<file path="src/rtl/display_mode_scheduler.sv">
// Chooses which HEX view is shown: debounced key steps through the views,
// auto rotation steps on DCF77 seconds, and the switches override both.
module display_mode_scheduler #(
  parameter int unsigned DEBOUNCE_CYCLES = 500000,
  parameter int unsigned DWELL_HM        = 20,
  parameter int unsigned DWELL_OTHER     = 4,
  parameter int unsigned HOLD_S          = 30
) (
  input  logic       clk,
  input  logic       reset_n,
  input  logic       tick_1hz,
  input  logic       key_n,
  input  logic [2:0] SW,
  input  logic       auto_en,
  output logic [2:0] sel,
  output logic [1:0] mode,
  output logic       key_event
);

  localparam int unsigned DB_W      = (DEBOUNCE_CYCLES > 1) ? $clog2(DEBOUNCE_CYCLES + 1) : 1;
  localparam int unsigned DWELL_MAX = (DWELL_HM > DWELL_OTHER) ? DWELL_HM : DWELL_OTHER;
  localparam int unsigned DW_W      = (DWELL_MAX > 1) ? $clog2(DWELL_MAX + 1) : 1;
  localparam int unsigned HOLD_W    = (HOLD_S > 1) ? $clog2(HOLD_S + 1) : 1;

  localparam logic [DB_W-1:0]   DB_LAST   = DB_W'(DEBOUNCE_CYCLES - 1);
  localparam logic [DW_W-1:0]   LIM_HM    = DW_W'(DWELL_HM - 1);
  localparam logic [DW_W-1:0]   LIM_OTHER = DW_W'(DWELL_OTHER - 1);
  localparam logic [HOLD_W-1:0] HOLD_LOAD = HOLD_W'(HOLD_S);

  typedef enum logic [1:0] {
    M_HM   = 2'd0,
    M_SEC  = 2'd1,
    M_DAY  = 2'd2,
    M_DATE = 2'd3
  } mode_e;

  logic            key_s1, key_s2, db_level, db_level_d;
  logic [DB_W-1:0] db_cnt;

  mode_e             state, state_nxt;
  logic [DW_W-1:0]   dwell_cnt, dwell_nxt, lim_m1;
  logic [HOLD_W-1:0] hold_cnt, hold_nxt;
  logic [2:0]        sel_nxt;
  logic              ovr, key_eff, auto_active, expire, advance;

  // Key path: synchronizer, stability counter, falling-edge event one cycle after the level flips.
  always_ff @(posedge clk or negedge reset_n) begin
    if (!reset_n) begin
      key_s1     <= 1'b1;
      key_s2     <= 1'b1;
      db_level   <= 1'b1;
      db_level_d <= 1'b1;
      db_cnt     <= '0;
      key_event  <= 1'b0;
    end else begin
      key_s1     <= key_n;
      key_s2     <= key_s1;
      db_level_d <= db_level;
      key_event  <= db_level_d & ~db_level;
      if (key_s2 == db_level) begin
        db_cnt <= '0;
      end else if (db_cnt == DB_LAST) begin
        db_level <= key_s2;
        db_cnt   <= '0;
      end else begin
        db_cnt <= db_cnt + DB_W'(1);
      end
    end
  end

  // Next view, dwell/hold counters and view select.
  always_comb begin
    ovr         = |SW;
    key_eff     = key_event & ~ovr;
    auto_active = auto_en & (hold_cnt == '0) & ~ovr;
    lim_m1      = (state == M_HM) ? LIM_HM : LIM_OTHER;
    expire      = auto_active & tick_1hz & (dwell_cnt == lim_m1);
    advance     = key_eff | expire;

    state_nxt = state;
    if (advance) state_nxt = mode_e'(2'(state) + 2'd1);

    dwell_nxt = dwell_cnt;
    if (advance || key_eff || !auto_en || ovr) dwell_nxt = '0;
    else if (tick_1hz && auto_active)          dwell_nxt = dwell_cnt + DW_W'(1);

    hold_nxt = hold_cnt;
    if (key_eff)                            hold_nxt = HOLD_LOAD;
    else if (tick_1hz && hold_cnt != '0)    hold_nxt = hold_cnt - HOLD_W'(1);

    if (!ovr)       sel_nxt = {state_nxt == M_DATE, state_nxt == M_DAY, state_nxt == M_SEC};
    else if (SW[0]) sel_nxt = 3'b001;
    else if (SW[1]) sel_nxt = 3'b010;
    else            sel_nxt = 3'b100;
  end

  always_ff @(posedge clk or negedge reset_n) begin
    if (!reset_n) begin
      state     <= M_HM;
      dwell_cnt <= '0;
      hold_cnt  <= '0;
      sel       <= 3'b000;
    end else begin
      state     <= state_nxt;
      dwell_cnt <= dwell_nxt;
      hold_cnt  <= hold_nxt;
      sel       <= sel_nxt;
    end
  end

  assign mode = 2'(state);

endmodule

</file>
<file path="config.mk">
export PLATFORM = asap7
export DESIGN_NAME = display_mode_scheduler
export DESIGN_NICKNAME = d
export VERILOG_FILES = /design/src/rtl/display_mode_scheduler.sv
export SDC_FILE = /design/constraint.sdc
export NUM_CORES = 1
export LEC_CHECK = 0
export BUFFER_PORTS_ARGS = -buffer_cell BUFx2_ASAP7_75t_R
export CAP_MARGIN = 20
export CORE_AREA = 2 2 9.1 9.3
export CORNER = WC
export CTS_BUF_LIST = BUFx2_ASAP7_75t_R BUFx4_ASAP7_75t_R BUFx8_ASAP7_75t_R
export DETAILED_ROUTE_END_ITERATION = 7
export DIE_AREA = 0 0 11.1 11.3
export PLACE_DENSITY = 0.78
export SLEW_MARGIN = 20
export SYNTH_ARGS = -nofsm -noshare
export SYNTH_HDL_FRONTEND = slang
export SYNTH_SLANG_ARGS = --single-unit
</file>
<file path="constraint.sdc">
# times in ps, capacitances in fF
create_clock -name clk -period 1150 [get_ports clk]
set_input_delay 57.5 -clock clk [delete_from_list [all_inputs] [get_ports clk]]
set_output_delay 57.5 -clock clk [all_outputs]
set_load 3 [all_outputs]
</file>
==> out/results.txt, run 1 <==
The flow ran to the end, and the final reports show no timing, DRC or antenna violations. The worst setup path category was reg2reg. After clock tree synthesis, the setup repair step added 0 buffers. In the routed layout, each cell is associated on average with a via count of 6.216. After synthesis, the largest family of logic cells by area is simple AND/OR/NAND/NOR gates. Worst hold path class: in2async.

For the final non-filler cell total, the log shows 292. Summed over all layers, the routed wires come to 438 um. The initial detailed-routing violation count is 49, and the power density relative to cell area is 1643 mW/mm^2.

The tree is rooted in a BUFx2. Nature of the critical path endpoint: a flip-flop. After detailed routing, the number of remaining DRC violations is 0. The clock network burns 33.9% of the power.

The logs give 28.69 um^2 for the synthesized cell area and 52.19% for the worst slew slack as a fraction of its limit. Worst IR drop on VDD: 0.4411 mV. The number of global-route vias before repair came out at 1631. Detailed placement finished with a half-perimeter wire length of 324.6 um.

The design draws 55.11 uW. The remaining number of nets flagged by the antenna check after routing came out at 0. For the I/O pin count, the log shows 14.

The adder-cell share of the synthesized area was 0%; the clock-pin slew on the worst setup and hold paths was 57 ps. The tools report the leakage power as 313.7 nW. The worst path uses 44.21% of the clock period. In the final layout, flip-flops and latches occupy 14.78 um^2.

Most frequent cell after synthesis: DFFASRHQNx1. The placeable core region is 49.28 um^2. The first global-routing pass estimated 723 um of wire. The clock arrives with 9.368 ps of skew.

For this run, the slowest stage of the critical path takes 126 ps. The layout has 276 filler cells. The pre-antenna-repair detailed-routing pass consisted of 2 iterations.

The final critical delay including setup and external delays was 508.4 ps; the M4 wire length was 35 um. The logs give 0 for the leftover overflow at the end of global routing and 125.4 um^2 for the die area. The final max-slew violation count is 0. The cell area reported after detailed placement is 32.53 um^2. Wire segments on M3 add up to 213 um in the final route. The logs give 0.5544 for the final weighted congestion of routability-driven global placement and 247 for the final net count. Along the worst path, the maximum fanout reaches 9. The starting density of the core was 58.22%; the worst path arrival time was 571 ps. The required time at the worst-slack endpoint was 1213 ps; the share of power burned in combinational logic was 18.7%.

The number of setup violations in the final report came out at 0. The number of H-tree branching levels came out at 2. The area added between synthesis and finish is 16.92%. The flip-flop cell with the highest count after synthesis is DFFASRHQNx1. After detailed routing, the wire length on M2 is 169 um. After Yosys synthesis, XOR and XNOR cells account for 9.045% of the synthesized area. Timing would allow up to 1.967 GHz.

The switching share of power is 32.91%. Setup repair after global routing left no endpoint under its margin. TritonCTS built the clock tree. For this run, the total global-route usage over all layers was measured as 4.509%. The number of maximum-capacitance violations was 0; the detail-routed net length per standard cell was 1.500 um. Sequential cells were found to cover 51.52% of the synthesized design area.

Counting flops with an async set or reset pin after synthesis yields a share of 100.0%. Yosys attributes the largest share of cell area to DFFASRHQNx1 (52%), XNOR2x2 (5.6%), AND3x1 (5.5%). After technology mapping, the gate count stands at 181. The vias after detailed routing is 1815.

In the final layout, the multi-input gates occupy 12.63 um^2. For the number of warning messages in the yosys log, the log shows 1. In this run, CTS created clock tree buffers numbering 5. The die is 11.10 um wide.

In this run, flip-flops and latches consume 47.4% of the power. The die is 11.30 um tall. The worst setup path is launched from a flip-flop.

In this run, placement finished with an instance count of 281. The largest total area in the synthesized netlist belongs to DFFASRHQNx1. Summed over all failing endpoints, the final setup total negative slack is 0 ps. For the number of antenna diodes, the log shows 0. For this design, the slowest cell found on the critical path is DFFASRHQNx1. By count the netlist is led by DFFASRHQNx1 (39), INVx1 (20), AND3x1 (18), NAND2x1 (18), XNOR2x2 (10). The run gives 2 as the deepest clock path buffer count. Entering global routing, the biggest net connects 23 pins.

The critical path goes through OR5x2 -> OR4x1 -> OR4x1 -> OAI21x1 -> AND3x2. The area fraction in compound gates after synthesis was 7.165%; the area of all placed cells without fillers was 33.55 um^2. Summed over all nets, the switching power comes to 18.14 uW.

Site row count: 26. Counting stages on the worst path, the most repeated cell is OR4x1. Summing the areas of all and, or, nand and nor instances in the mapped netlist gives 27.79% of the synthesized area.

The logs give 81 ps for the clock network latency to the later pin of the worst-skew pair and 39 for the number of clock sinks. The fraction of post-synthesis cell area in the top cell type by area is 51.52%, and the count of buffers inserted at the top-level ports is 13. After synthesis, the mean cell area works out to 0.1585 um^2. The count of distinct cell types in the synthesized netlist is 31, and the final count of hold timing violations is 0. The worst-margin pin slew came out at 153.0 ps. Cell internal power was estimated by the tool at 36.66 uW. The post-route netlist has 25.42% of its cells at a drive strength greater than 1.

After synthesis the netlist holds a flip-flop and latch count of 39.
## cell type report
cell class / count / share of cell area (%)
repair buffers: 17 / 3.694
multi-input cells: 117 / 37.64
well taps: 52 / 4.520
clock inverters: 1 / 0.2608
tie cells: 39 / 5.085
inverters: 20 / 2.608
flip-flops and latches: 39 / 44.07
clock buffers: 7 / 2.130
## state kept, by name, indices dropped and copies added, names as in the netlist
signal	cells
db_cnt	19
db_level	1
db_level_d	1
dwell_cnt	5
hold_cnt	5
key_event	1
key_s1	1
key_s2	1
mode	2
sel	3
## cell usage in the layout, fill, tap and decap left out, types with 2 or more instances in the layout
master,count
AND5x1,2
OR4x1,6
OA21x2,5
NAND2x1,18
DFFASRHQNx1,39
AO221x1,2
TIEHIx1,39
XOR2x2,4
XNOR2x2,10
AND4x2,2
AND4x1,6
AND2x2,5
OR5x1,3
NOR2x1,9
BUFx8,2
XNOR2x1,2
BUFx2,22
OR3x1,6
INVx1,20
OR2x2,3
OAI21x1,7
AND3x1,18
## cells by family after synthesis
group,after synthesis
AO/OA/AOI/OAI,17
buffers and inverters,24
other,1
flip-flops,39
XOR/XNOR,16
AND/OR/NAND/NOR,84
## through the flow
stage          setup slack [ps]  util (%)  hold WS, ps
6_report                  641.6     68.08        3.753
5_1_grt                   629.3     68.08        1.065
4_1_cts                   642.6     68.08        4.237
3_5_place_dp              643.5     66.01        64.63
3_3_place_gp              648.7     66.01        64.37
2_1_floorplan             660.6         -        14.66
## worst max-delay path, delay by kind of cell, from the launching register on
kind / cells / cell delay (ps)
AND/OR/NAND/NOR: 4 / 339
flip-flops: 1 / 126
AO/OA/AOI/OAI: 1 / 23
## power groups by stage
stage	logic, mW	registers [mW]	clock network [mW]
6_report	0.0103	0.0261	0.0187
5_1_grt	0.0109	0.0263	0.0201
4_1_cts	0.0103	0.0261	0.0188
3_5_place_dp	0.0101	0.0268	0
3_3_place_gp	0.0100	0.0267	0
2_1_floorplan	0.00830	0.0264	0
## layer usage
layer | GRT usage (%) | part of all wire (%)
M2 | 9.625 | 39
M3 | 8.478 | 49
M4 | 2.181 | 8.0
M5 | 1.847 | 4.6
M6 | 0 | 0
M7 | 0 | 0
## what timing repair did
item	4_1_cts	5_1_grt
gates resized for setup	0	0
endpoints found under the hold margin	18	0
hold buffers	3	0
## worst paths after layout
| check | from | end | slack [ps] | cells after the start |
|---|---|---|---|---|
| max | db_cnt[0] | db_cnt[14] | 642 | 5 |
| min | reset_n | db_cnt[4] | 4 | 2 |
| max reg2reg | db_cnt[0] | db_cnt[14] | 642 | 5 |
| min reg2reg | db_level_d | key_event | 66 | 1 |
| max in group asynchronous | reset_n | db_level | 951 | 3 |
| min in group clk | SW[0] | sel[0] | 9 | 2 |
No activity file was read; power rests on OpenSTA's default activity.
==> inputs of run 2 (changes only) <==
--- a/config.mk
+++ b/config.mk
@@ -5,14 +5,15 @@
 export SDC_FILE = /design/constraint.sdc
 export NUM_CORES = 1
 export LEC_CHECK = 0
+export ABC_AREA = 1
 export BUFFER_PORTS_ARGS = -buffer_cell BUFx2_ASAP7_75t_R
 export CAP_MARGIN = 20
-export CORE_AREA = 2 2 9.1 9.3
+export CORE_AREA = 2 2 9.5 9.7
 export CORNER = WC
 export CTS_BUF_LIST = BUFx2_ASAP7_75t_R BUFx4_ASAP7_75t_R BUFx8_ASAP7_75t_R
 export DETAILED_ROUTE_END_ITERATION = 7
-export DIE_AREA = 0 0 11.1 11.3
-export PLACE_DENSITY = 0.78
+export DIE_AREA = 0 0 11.5 11.7
+export PLACE_DENSITY = 0.8
 export SLEW_MARGIN = 20
 export SYNTH_ARGS = -nofsm -noshare
 export SYNTH_HDL_FRONTEND = slang
==> constraint.sdc (replaced) <==
# times in ps, capacitances in fF
create_clock -name clk -period 510 [get_ports clk]
set_input_delay 25.5 -clock clk [delete_from_list [all_inputs] [get_ports clk]]
set_output_delay 25.5 -clock clk [all_outputs]
set_load 3 [all_outputs]
==> out/results.txt, run 2 <==
The clock-pin slew on the worst setup and hold paths was 61 ps (was 57 ps); the synthesized cell area was 32.82 um^2 (was 28.69 um^2). Flip-flop cell with the highest count after synthesis: DFFASRHQNx1 (unchanged). The post-route clock skew was 9.845 ps (was 9.368 ps); the vertical die dimension was 11.70 um (was 11.30 um).

Cell types occupying the most area after synthesis: DFFASRHQNx1 (45%), NOR2x1 (6.9%), NAND2x1 (6.7%) (was DFFASRHQNx1 (52%), XNOR2x2 (5.6%), AND3x1 (5.5%)). The count of state elements after synthesis was 39 (unchanged); the starting density of the core was 60.86% (was 58.22%). The logs give 2.325 GHz (was 1.967 GHz) for the peak clock frequency supported by timing and 0 (unchanged) for the remaining number of nets flagged by the antenna check after routing. The tools report the final max-slew violation count as 0 (unchanged).

The number of maximum-capacitance violations is 0 (unchanged), and the per-cell via count in the routed design is 5.848 (was 6.216). The worst setup path category was reg2reg (unchanged). The average cell area after synthesis is 0.1409 um^2 (was 0.1585 um^2), and the required time at the worst-slack endpoint is 564 ps (was 1213 ps).

The tools report the cell count after synthesis as 233 (was 181). The worst hold path class is in2reg (was in2async). The overall global routing resource usage was 4.919% (was 4.509%). The clock tree root buffer cell was BUFx2 (unchanged). The flip-flop count of the largest register, all copies and words added was 19 (unchanged); the sequential element share of the synthesized area was 45.05% (was 51.52%). The fraction of layout instances using a drive strength above 1 was 27.27% (was 25.42%).

The maximum number of pins on one net before global-route repair was 22 (was 23); the number of clock sinks was 39 (unchanged). The tools report the vias after detailed routing as 2117 (was 1815). The post-CTS setup repair buffer count was 0 (unchanged); the async set-reset flop share out of synthesis was 100.0% (unchanged).

TritonCTS built the clock tree. The number of antenna diodes is 0 (unchanged). The most frequent cell after synthesis was DFFASRHQNx1 (unchanged). The tools report the fill cell instance count of the final layout as 283 (was 276).

The global-route track usage on M4 is 1.401% (was 2.181%), and the power density relative to cell area is 3297 mW/mm^2 (was 1643 mW/mm^2). Post-synthesis cell type with the largest combined area: DFFASRHQNx1 (unchanged). The number of warning messages in the yosys log is 1 (unchanged). The run gives 11.66% (was 9.625%) as the M2 track demand over resource. Nature of the critical path endpoint: a flip-flop (unchanged).

The TritonCTS buffer count is 5 (unchanged), and the overall die width is 11.50 um (was 11.10 um). Most frequent cells after synthesis: DFFASRHQNx1 (39), INVx1 (35), NOR2x1 (26), NAND2x1 (25), AND2x2 (19) (was DFFASRHQNx1 (39), INVx1 (20), AND3x1 (18), NAND2x1 (18), XNOR2x2 (10)). The total power consumption of the routed design is 127.6 uW (was 55.11 uW), and the deepest clock path buffer count is 2 (unchanged).

The maximum net fanout on the critical path is 4 (was 9). The top register by number of flip-flops is db_cnt (unchanged). The initial detailed-routing violation count was 44 (was 49); the number of global-route vias before repair was 1900 (was 1631). The final critical delay including setup and external delays came out at 430.0 ps (was 508.4 ps). The layer carrying the most global-route usage was M2 (unchanged).

The final non-filler cell total is 362 (was 292). The flow ran to the end, and the final reports show no timing, DRC or antenna violations. The tools report the count of TritonRoute iterations in the first routing pass as 2 (unchanged). Registers with the most flip-flops: db_cnt: 19 flops, dwell_cnt: 5 flops, hold_cnt: 5 flops (unchanged). The total wire length is 504 um (was 438 um). The tools report the kind of start point of the critical path as a flip-flop (unchanged). For the final weighted congestion of routability-driven global placement, the log shows 0.5678 (was 0.5544).

The logs give 0 (unchanged) for the number of setup violations in the final report and 338 (was 281) for the placed cell count. The number of H-tree branching levels was 2 (unchanged). The number of gates resized after cts was 0 (unchanged). The clock network latency to the later pin of the worst-skew pair is 83 ps (was 81 ps). Site row count: 27 (was 26).

The final count of hold timing violations was 0 (unchanged). The leakage power is 362.5 nW (was 313.7 nW). The area of combinational cells with multiple inputs was 15.99 um^2 (was 12.63 um^2); the global-route wire length before repair was 874 um (was 723 um). The worst path arrival time is 484 ps (was 571 ps).

The worst-margin pin slew is 148.3 ps (was 153.0 ps). The worst slew slack as a fraction of its limit is 53.64% (was 52.19%). The sequential cell area in the final layout was 14.78 um^2 (unchanged). For the count of distinct cell types in the synthesized netlist, the log shows 24 (was 31). The run gives 0 ps (unchanged) as the post-route setup TNS. Final net count: 315 (was 247).

For the placeable core region, the log shows 53.93 um^2 (was 49.28 um^2). The detail-routed net length per standard cell is 1.392 um (was 1.500 um). The DRC violations left was 0 (unchanged). The die area is 134.6 um^2 (was 125.4 um^2). The run gives 388.1 um (was 324.6 um) as the post-DP HPWL. The I/O pin count was 14 (unchanged); the area added between synthesis and finish was 17.90% (was 16.92%). Highest-count cells in the layout ignoring fill and taps: DFFASRHQNx1 (39), TIEHIx1 (39), INVx1 (35), BUFx2 (35), NOR2x1 (26) (was DFFASRHQNx1 (39), TIEHIx1 (39), BUFx2 (22)). Setup repair after global routing left no endpoint under its margin. The count of buffers inserted at the top-level ports is 13 (unchanged), and the routing usage on M3 is 9.045% (was 8.478%). The leftover overflow at the end of global routing was 0 (unchanged); the worst IR drop on VDD was 1.070 mV (was 0.4411 mV). The count of hold buffers inserted by post-cts repair is 15 (was 3), and the fraction of post-synthesis cell area in the top cell type by area is 45.05% (was 51.52%). The share of the clock period used by the worst path after layout was 84.32% (was 44.21%).
-- run 2: cell count changes after synthesis, sizes merged, moves of 5 or more --
cell / before / now
AND4: 8 / 2
AND2: 5 / 19
NAND2: 18 / 30
XNOR2: 12 / 0
AOI21: 0 / 12
INV: 20 / 39
NOR2: 10 / 30
AO21: 1 / 6
OAI21: 7 / 13
OR4: 7 / 1
-- run 2: cell type report --
class | instances | area share, %
inverters | 39 | 4.785
clock buffers | 5 | 0.9420
repair buffers | 30 | 5.652
clock inverters | 3 | 0.6029
tie cells | 39 | 4.408
well taps | 54 | 4.069
flip-flops and latches | 39 | 38.21
multi-input cells | 153 | 41.33
-- run 2: final timing paths --
check | startpoint | to | slack, ps | depth (start not counted)
max | hold_cnt[2] | dwell_cnt[3] | 80 | 8
min | SW[0] | sel[0] | 7 | 3
max reg2reg | hold_cnt[2] | dwell_cnt[3] | 80 | 8
min reg2reg | key_s1 | key_s2 | 66 | 1
max in group asynchronous | reset_n | db_level | 396 | 4
min in group asynchronous | reset_n | hold_cnt[3] | 17 | 4
-- run 2: logic make-up after synthesis --
family | after synthesis | synth area share [%]
other cells | 1 | 0.1333
flops | 39 | 45.05
buf+inv | 40 | 6.086
compound gates | 37 | 12.39
simple gates | 110 | 33.41
xor+xnor | 6 | 2.932
-- run 2: through the flow --
| step | instance area (um^2) | hold slack (ps) | util (%) | worst slack, ps |
|---|---|---|---|---|
| finish | 38.70 | 6.750 | 71.75 | 79.97 |
| global route | 38.70 | 0.1450 | 71.75 | 69.43 |
| CTS | 38.62 | 0.3814 | 71.61 | 84.93 |
| detailed placement | 36.93 | 32.62 | 68.48 | 95.76 |
| global placement | 36.93 | 32.49 | 68.48 | 105.9 |
| floorplan | 34.48 | -17.34 | - | 116.2 |
-- run 2: worst max-delay path, stage by stage, from the launching register on --
cell         delay (ps)
DFFASRHQNx1         120
NAND2x1              44
NOR2x1               30
NAND2x1              41
NOR2x2               42
NAND2x2              32
NOR2x1               31
NAND2x1              23
AND3x1               37
-- run 2: per-layer routing --
layer / wire length, um / part of all wire [%]
M7: 0 / 0
M6: 0 / 0
M5: 17 / 3.4
M4: 36 / 7.1
M3: 242 / 48
M2: 208 / 41
-- run 2: power breakdown --
group          switching (mW)  internal (mW)
combinational          0.0201         0.0146
clock                  0.0243        0.00997
sequential            0.00546         0.0528
==> inputs of run 3 (changes only) <==
--- a/config.mk
+++ b/config.mk
@@ -8,12 +8,12 @@
 export ABC_AREA = 1
 export BUFFER_PORTS_ARGS = -buffer_cell BUFx2_ASAP7_75t_R
 export CAP_MARGIN = 20
-export CORE_AREA = 2 2 9.5 9.7
+export CORE_AREA = 2 2 9.8 10
 export CORNER = WC
 export CTS_BUF_LIST = BUFx2_ASAP7_75t_R BUFx4_ASAP7_75t_R BUFx8_ASAP7_75t_R
 export DETAILED_ROUTE_END_ITERATION = 7
-export DIE_AREA = 0 0 11.5 11.7
-export PLACE_DENSITY = 0.8
+export DIE_AREA = 0 0 11.8 12
+export PLACE_DENSITY = 0.77
 export SLEW_MARGIN = 20
 export SYNTH_ARGS = -nofsm -noshare
 export SYNTH_HDL_FRONTEND = slang
==> constraint.sdc (replaced) <==
# times in ps, capacitances in fF
create_clock -name clk -period 350 [get_ports clk]
set_input_delay 17.5 -clock clk [delete_from_list [all_inputs] [get_ports clk]]
set_output_delay 17.5 -clock clk [all_outputs]
set_load 3 [all_outputs]
==> out/results.txt, run 3 (synthesized netlist as in run 2, its figures left out) <==
Setup repair after global routing could not meet its margin everywhere. The global-route wire length before repair came out at 962 um (was 874 um). The flow ran to the end, but the final reports show violations.

The checks that failed: negative setup slack. The placeable core region is 60.46 um^2 (was 53.93 um^2), and the deepest clock path buffer count is 2 (unchanged). The run gives 4.995% (was 4.919%) as the overall global routing resource usage.

DRC violations left: 0 (unchanged). TritonCTS built the clock tree. The count of TritonRoute iterations in the first routing pass was 2 (unchanged). The logs give 79 ps (was 83 ps) for the clock network latency to the later pin of the worst-skew pair and 21 (was 0) for the number of setup violations in the final report.

The placed cell count is 388 (was 338), and the count of buffers inserted at the top-level ports is 13 (unchanged). The clock-pin slew on the worst setup and hold paths was 51 ps (was 61 ps); the detail-routed net length per standard cell was 1.333 um (was 1.392 um). The post-DP HPWL came out at 433.8 um (was 388.1 um).

Top register by number of flip-flops: db_cnt (unchanged). Clock tree root buffer cell: BUFx2 (unchanged). The share of the core filled with cells is 72.73% (was 71.75%), and the worst IR drop on VDD is 2.016 mV (was 1.070 mV). The tools report the leakage power as 485.0 nW (was 362.5 nW). The power density relative to cell area came out at 4929 mW/mm^2 (was 3297 mW/mm^2). The die area was 141.6 um^2 (was 134.6 um^2); the vertical die dimension was 12 um (was 11.70 um). The flip-flop count of the largest register, all copies and words added was 19 (unchanged); the peak clock frequency supported by timing was 2.639 GHz (was 2.325 GHz). Number of maximum-capacitance violations: 0 (unchanged).

The starting density of the core was 54.28% (was 60.86%). The run gives 0.5569 (was 0.5678) as the final weighted congestion of routability-driven global placement. For the maximum number of pins on one net before global-route repair, the log shows 27 (was 22). The M4 wire length came out at 37 um (was 36 um). The required time at the worst-slack endpoint came out at 427 ps (was 564 ps). The routed length on M2 came out at 205 um (was 208 um).

The uppermost layer routed was M5 (unchanged). The fill cell instance count of the final layout came out at 319 (was 283). The number of H-tree branching levels came out at 2 (unchanged). Initial detailed-routing violation count: 50 (was 44).

The share of the clock period used by the worst path after layout was 108.3% (was 84.32%). The post-route clock skew came out at 9.810 ps (was 9.845 ps). The number of antenna diodes is 0 (unchanged). The worst-margin pin slew works out to 124.4 ps (was 148.3 ps). The tools report the I/O pin count as 14 (unchanged). The logs give 0 (unchanged) for the final max-slew violation count and 2285 (was 2117) for the vias after detailed routing. The run gives -28.96 ps (was 79.97 ps) as the worst path setup slack after routing. The site row count was 29 (was 27); the leftover overflow at the end of global routing was 0 (unchanged). Final count of hold timing violations: 0 (unchanged). The fraction of layout instances using a drive strength above 1 came out at 41.23% (was 27.27%). The final non-filler cell total was 417 (was 362); the final net count was 367 (was 315). The final critical delay including setup and external delays came out at 379.0 ps (was 430.0 ps).

Worst setup path category: reg2reg (unchanged). Total wire length: 556 um (was 504 um). The worst slew slack as a fraction of its limit came out at 61.12% (was 53.64%). The area added between synthesis and finish is 33.98% (was 17.90%). The logs give 5 (unchanged) for the TritonCTS buffer count and 39 (unchanged) for the number of clock sinks. Kind of start point of the critical path: a flip-flop (unchanged).

The number of global-route vias before repair was 2244 (was 1900). The remaining number of nets flagged by the antenna check after routing was 0 (unchanged); the M3 wire length was 301 um (was 242 um). The library cell used most frequently in the layout, excluding fill and tap cells, is BUFx2. The overall die width works out to 11.80 um (was 11.50 um). The worst hold path class is in2reg (unchanged).

For the worst path arrival time, the log shows 455 ps (was 484 ps). Registers with the most flip-flops: db_cnt: 19 flops, dwell_cnt: 5 flops, hold_cnt: 5 flops (unchanged). Highest-count cells in the layout ignoring fill and taps: BUFx2 (70), DFFASRHQNx1 (39), TIEHIx1 (39) (was DFFASRHQNx1 (39), TIEHIx1 (39), INVx1 (35), BUFx2 (35), NOR2x1 (26)).

Nature of the critical path endpoint: a flip-flop (unchanged). The maximum net fanout on the critical path is 3 (was 4), and the per-cell via count in the routed design is 5.480 (was 5.848).
## run 3: final cells by class
cell class	instances	area, um^2	area share (%)
Clock buffer	6	0.5395	1.227
Clock inverter	1	0.05832	0.1326
Inverter	39	1.925	4.377
Multi-Input combinational cell	153	16.75	38.10
Sequential cell	39	14.78	33.62
Tap cell	58	1.691	3.846
Tie cell	39	1.706	3.879
Timing Repair Buffer	82	6.517	14.82
## run 3: power breakdown
group          total (mW)  switching [mW]  internal (mW)  leakage, nW
clock network      0.0510          0.0314         0.0196         8.72
logic              0.0824          0.0400         0.0420          399
registers          0.0833         0.00625         0.0770         77.0
## run 3: per-stage QoR
step           hold slack, ps  cell area (um^2)  TNS [ps]  power [mW]  worst slack (ps)
2_1_floorplan          -25.34             34.70    -219.0      0.1272            -42.08
3_3_place_gp            24.38             40.68    -84.11      0.1482            -18.33
3_5_place_dp            24.42             40.68    -148.4      0.1493            -24.75
4_1_cts                 1.696             43.38    -258.0      0.2156            -27.87
5_1_grt                0.1529             43.97    -580.1      0.2250            -41.87
6_report                3.002             43.97    -323.3      0.2167            -28.96
## run 3: worst max-delay path: stages, from the launching register on
cell and delay (ps):
DFFASRHQNx1 108, NAND2x1 43, NOR2x1 36, NAND2x2 35
NOR2x2 31, BUFx2 40, NAND2x1 25, AOI21x1 21
OAI21x1 22, AOI21x1 16
## run 3: final timing paths
kind | to | slack, ps | cells after the start | start
setup / recovery | sel[2] | -29 | 9 | hold_cnt[3]
hold / removal | hold_cnt[4] | 3 | 4 | tick_1hz
setup reg to reg | sel[2] | -29 | 9 | hold_cnt[3]
hold reg to reg | key_s2 | 70 | 1 | key_s1
max in group asynchronous | db_level | 270 | 4 | reset_n
min in group asynchronous | db_cnt[5] | 8 | 4 | reset_n
## run 3: timing repair
item	CTS	global route
setup buffers	4	3
setup endpoints to repair	20	25
hold buffers	15	0
gates resized for setup	15	14
endpoints found under the hold margin	18	0
pin swaps	18	10
## run 3: metal layers
metal	global-route usage (%)	up-vias
M7	0	-
M1	-	938
M5	1.155	0
M4	1.279	18
M2	10.63	1245
M6	0	0
M3	10.97	84
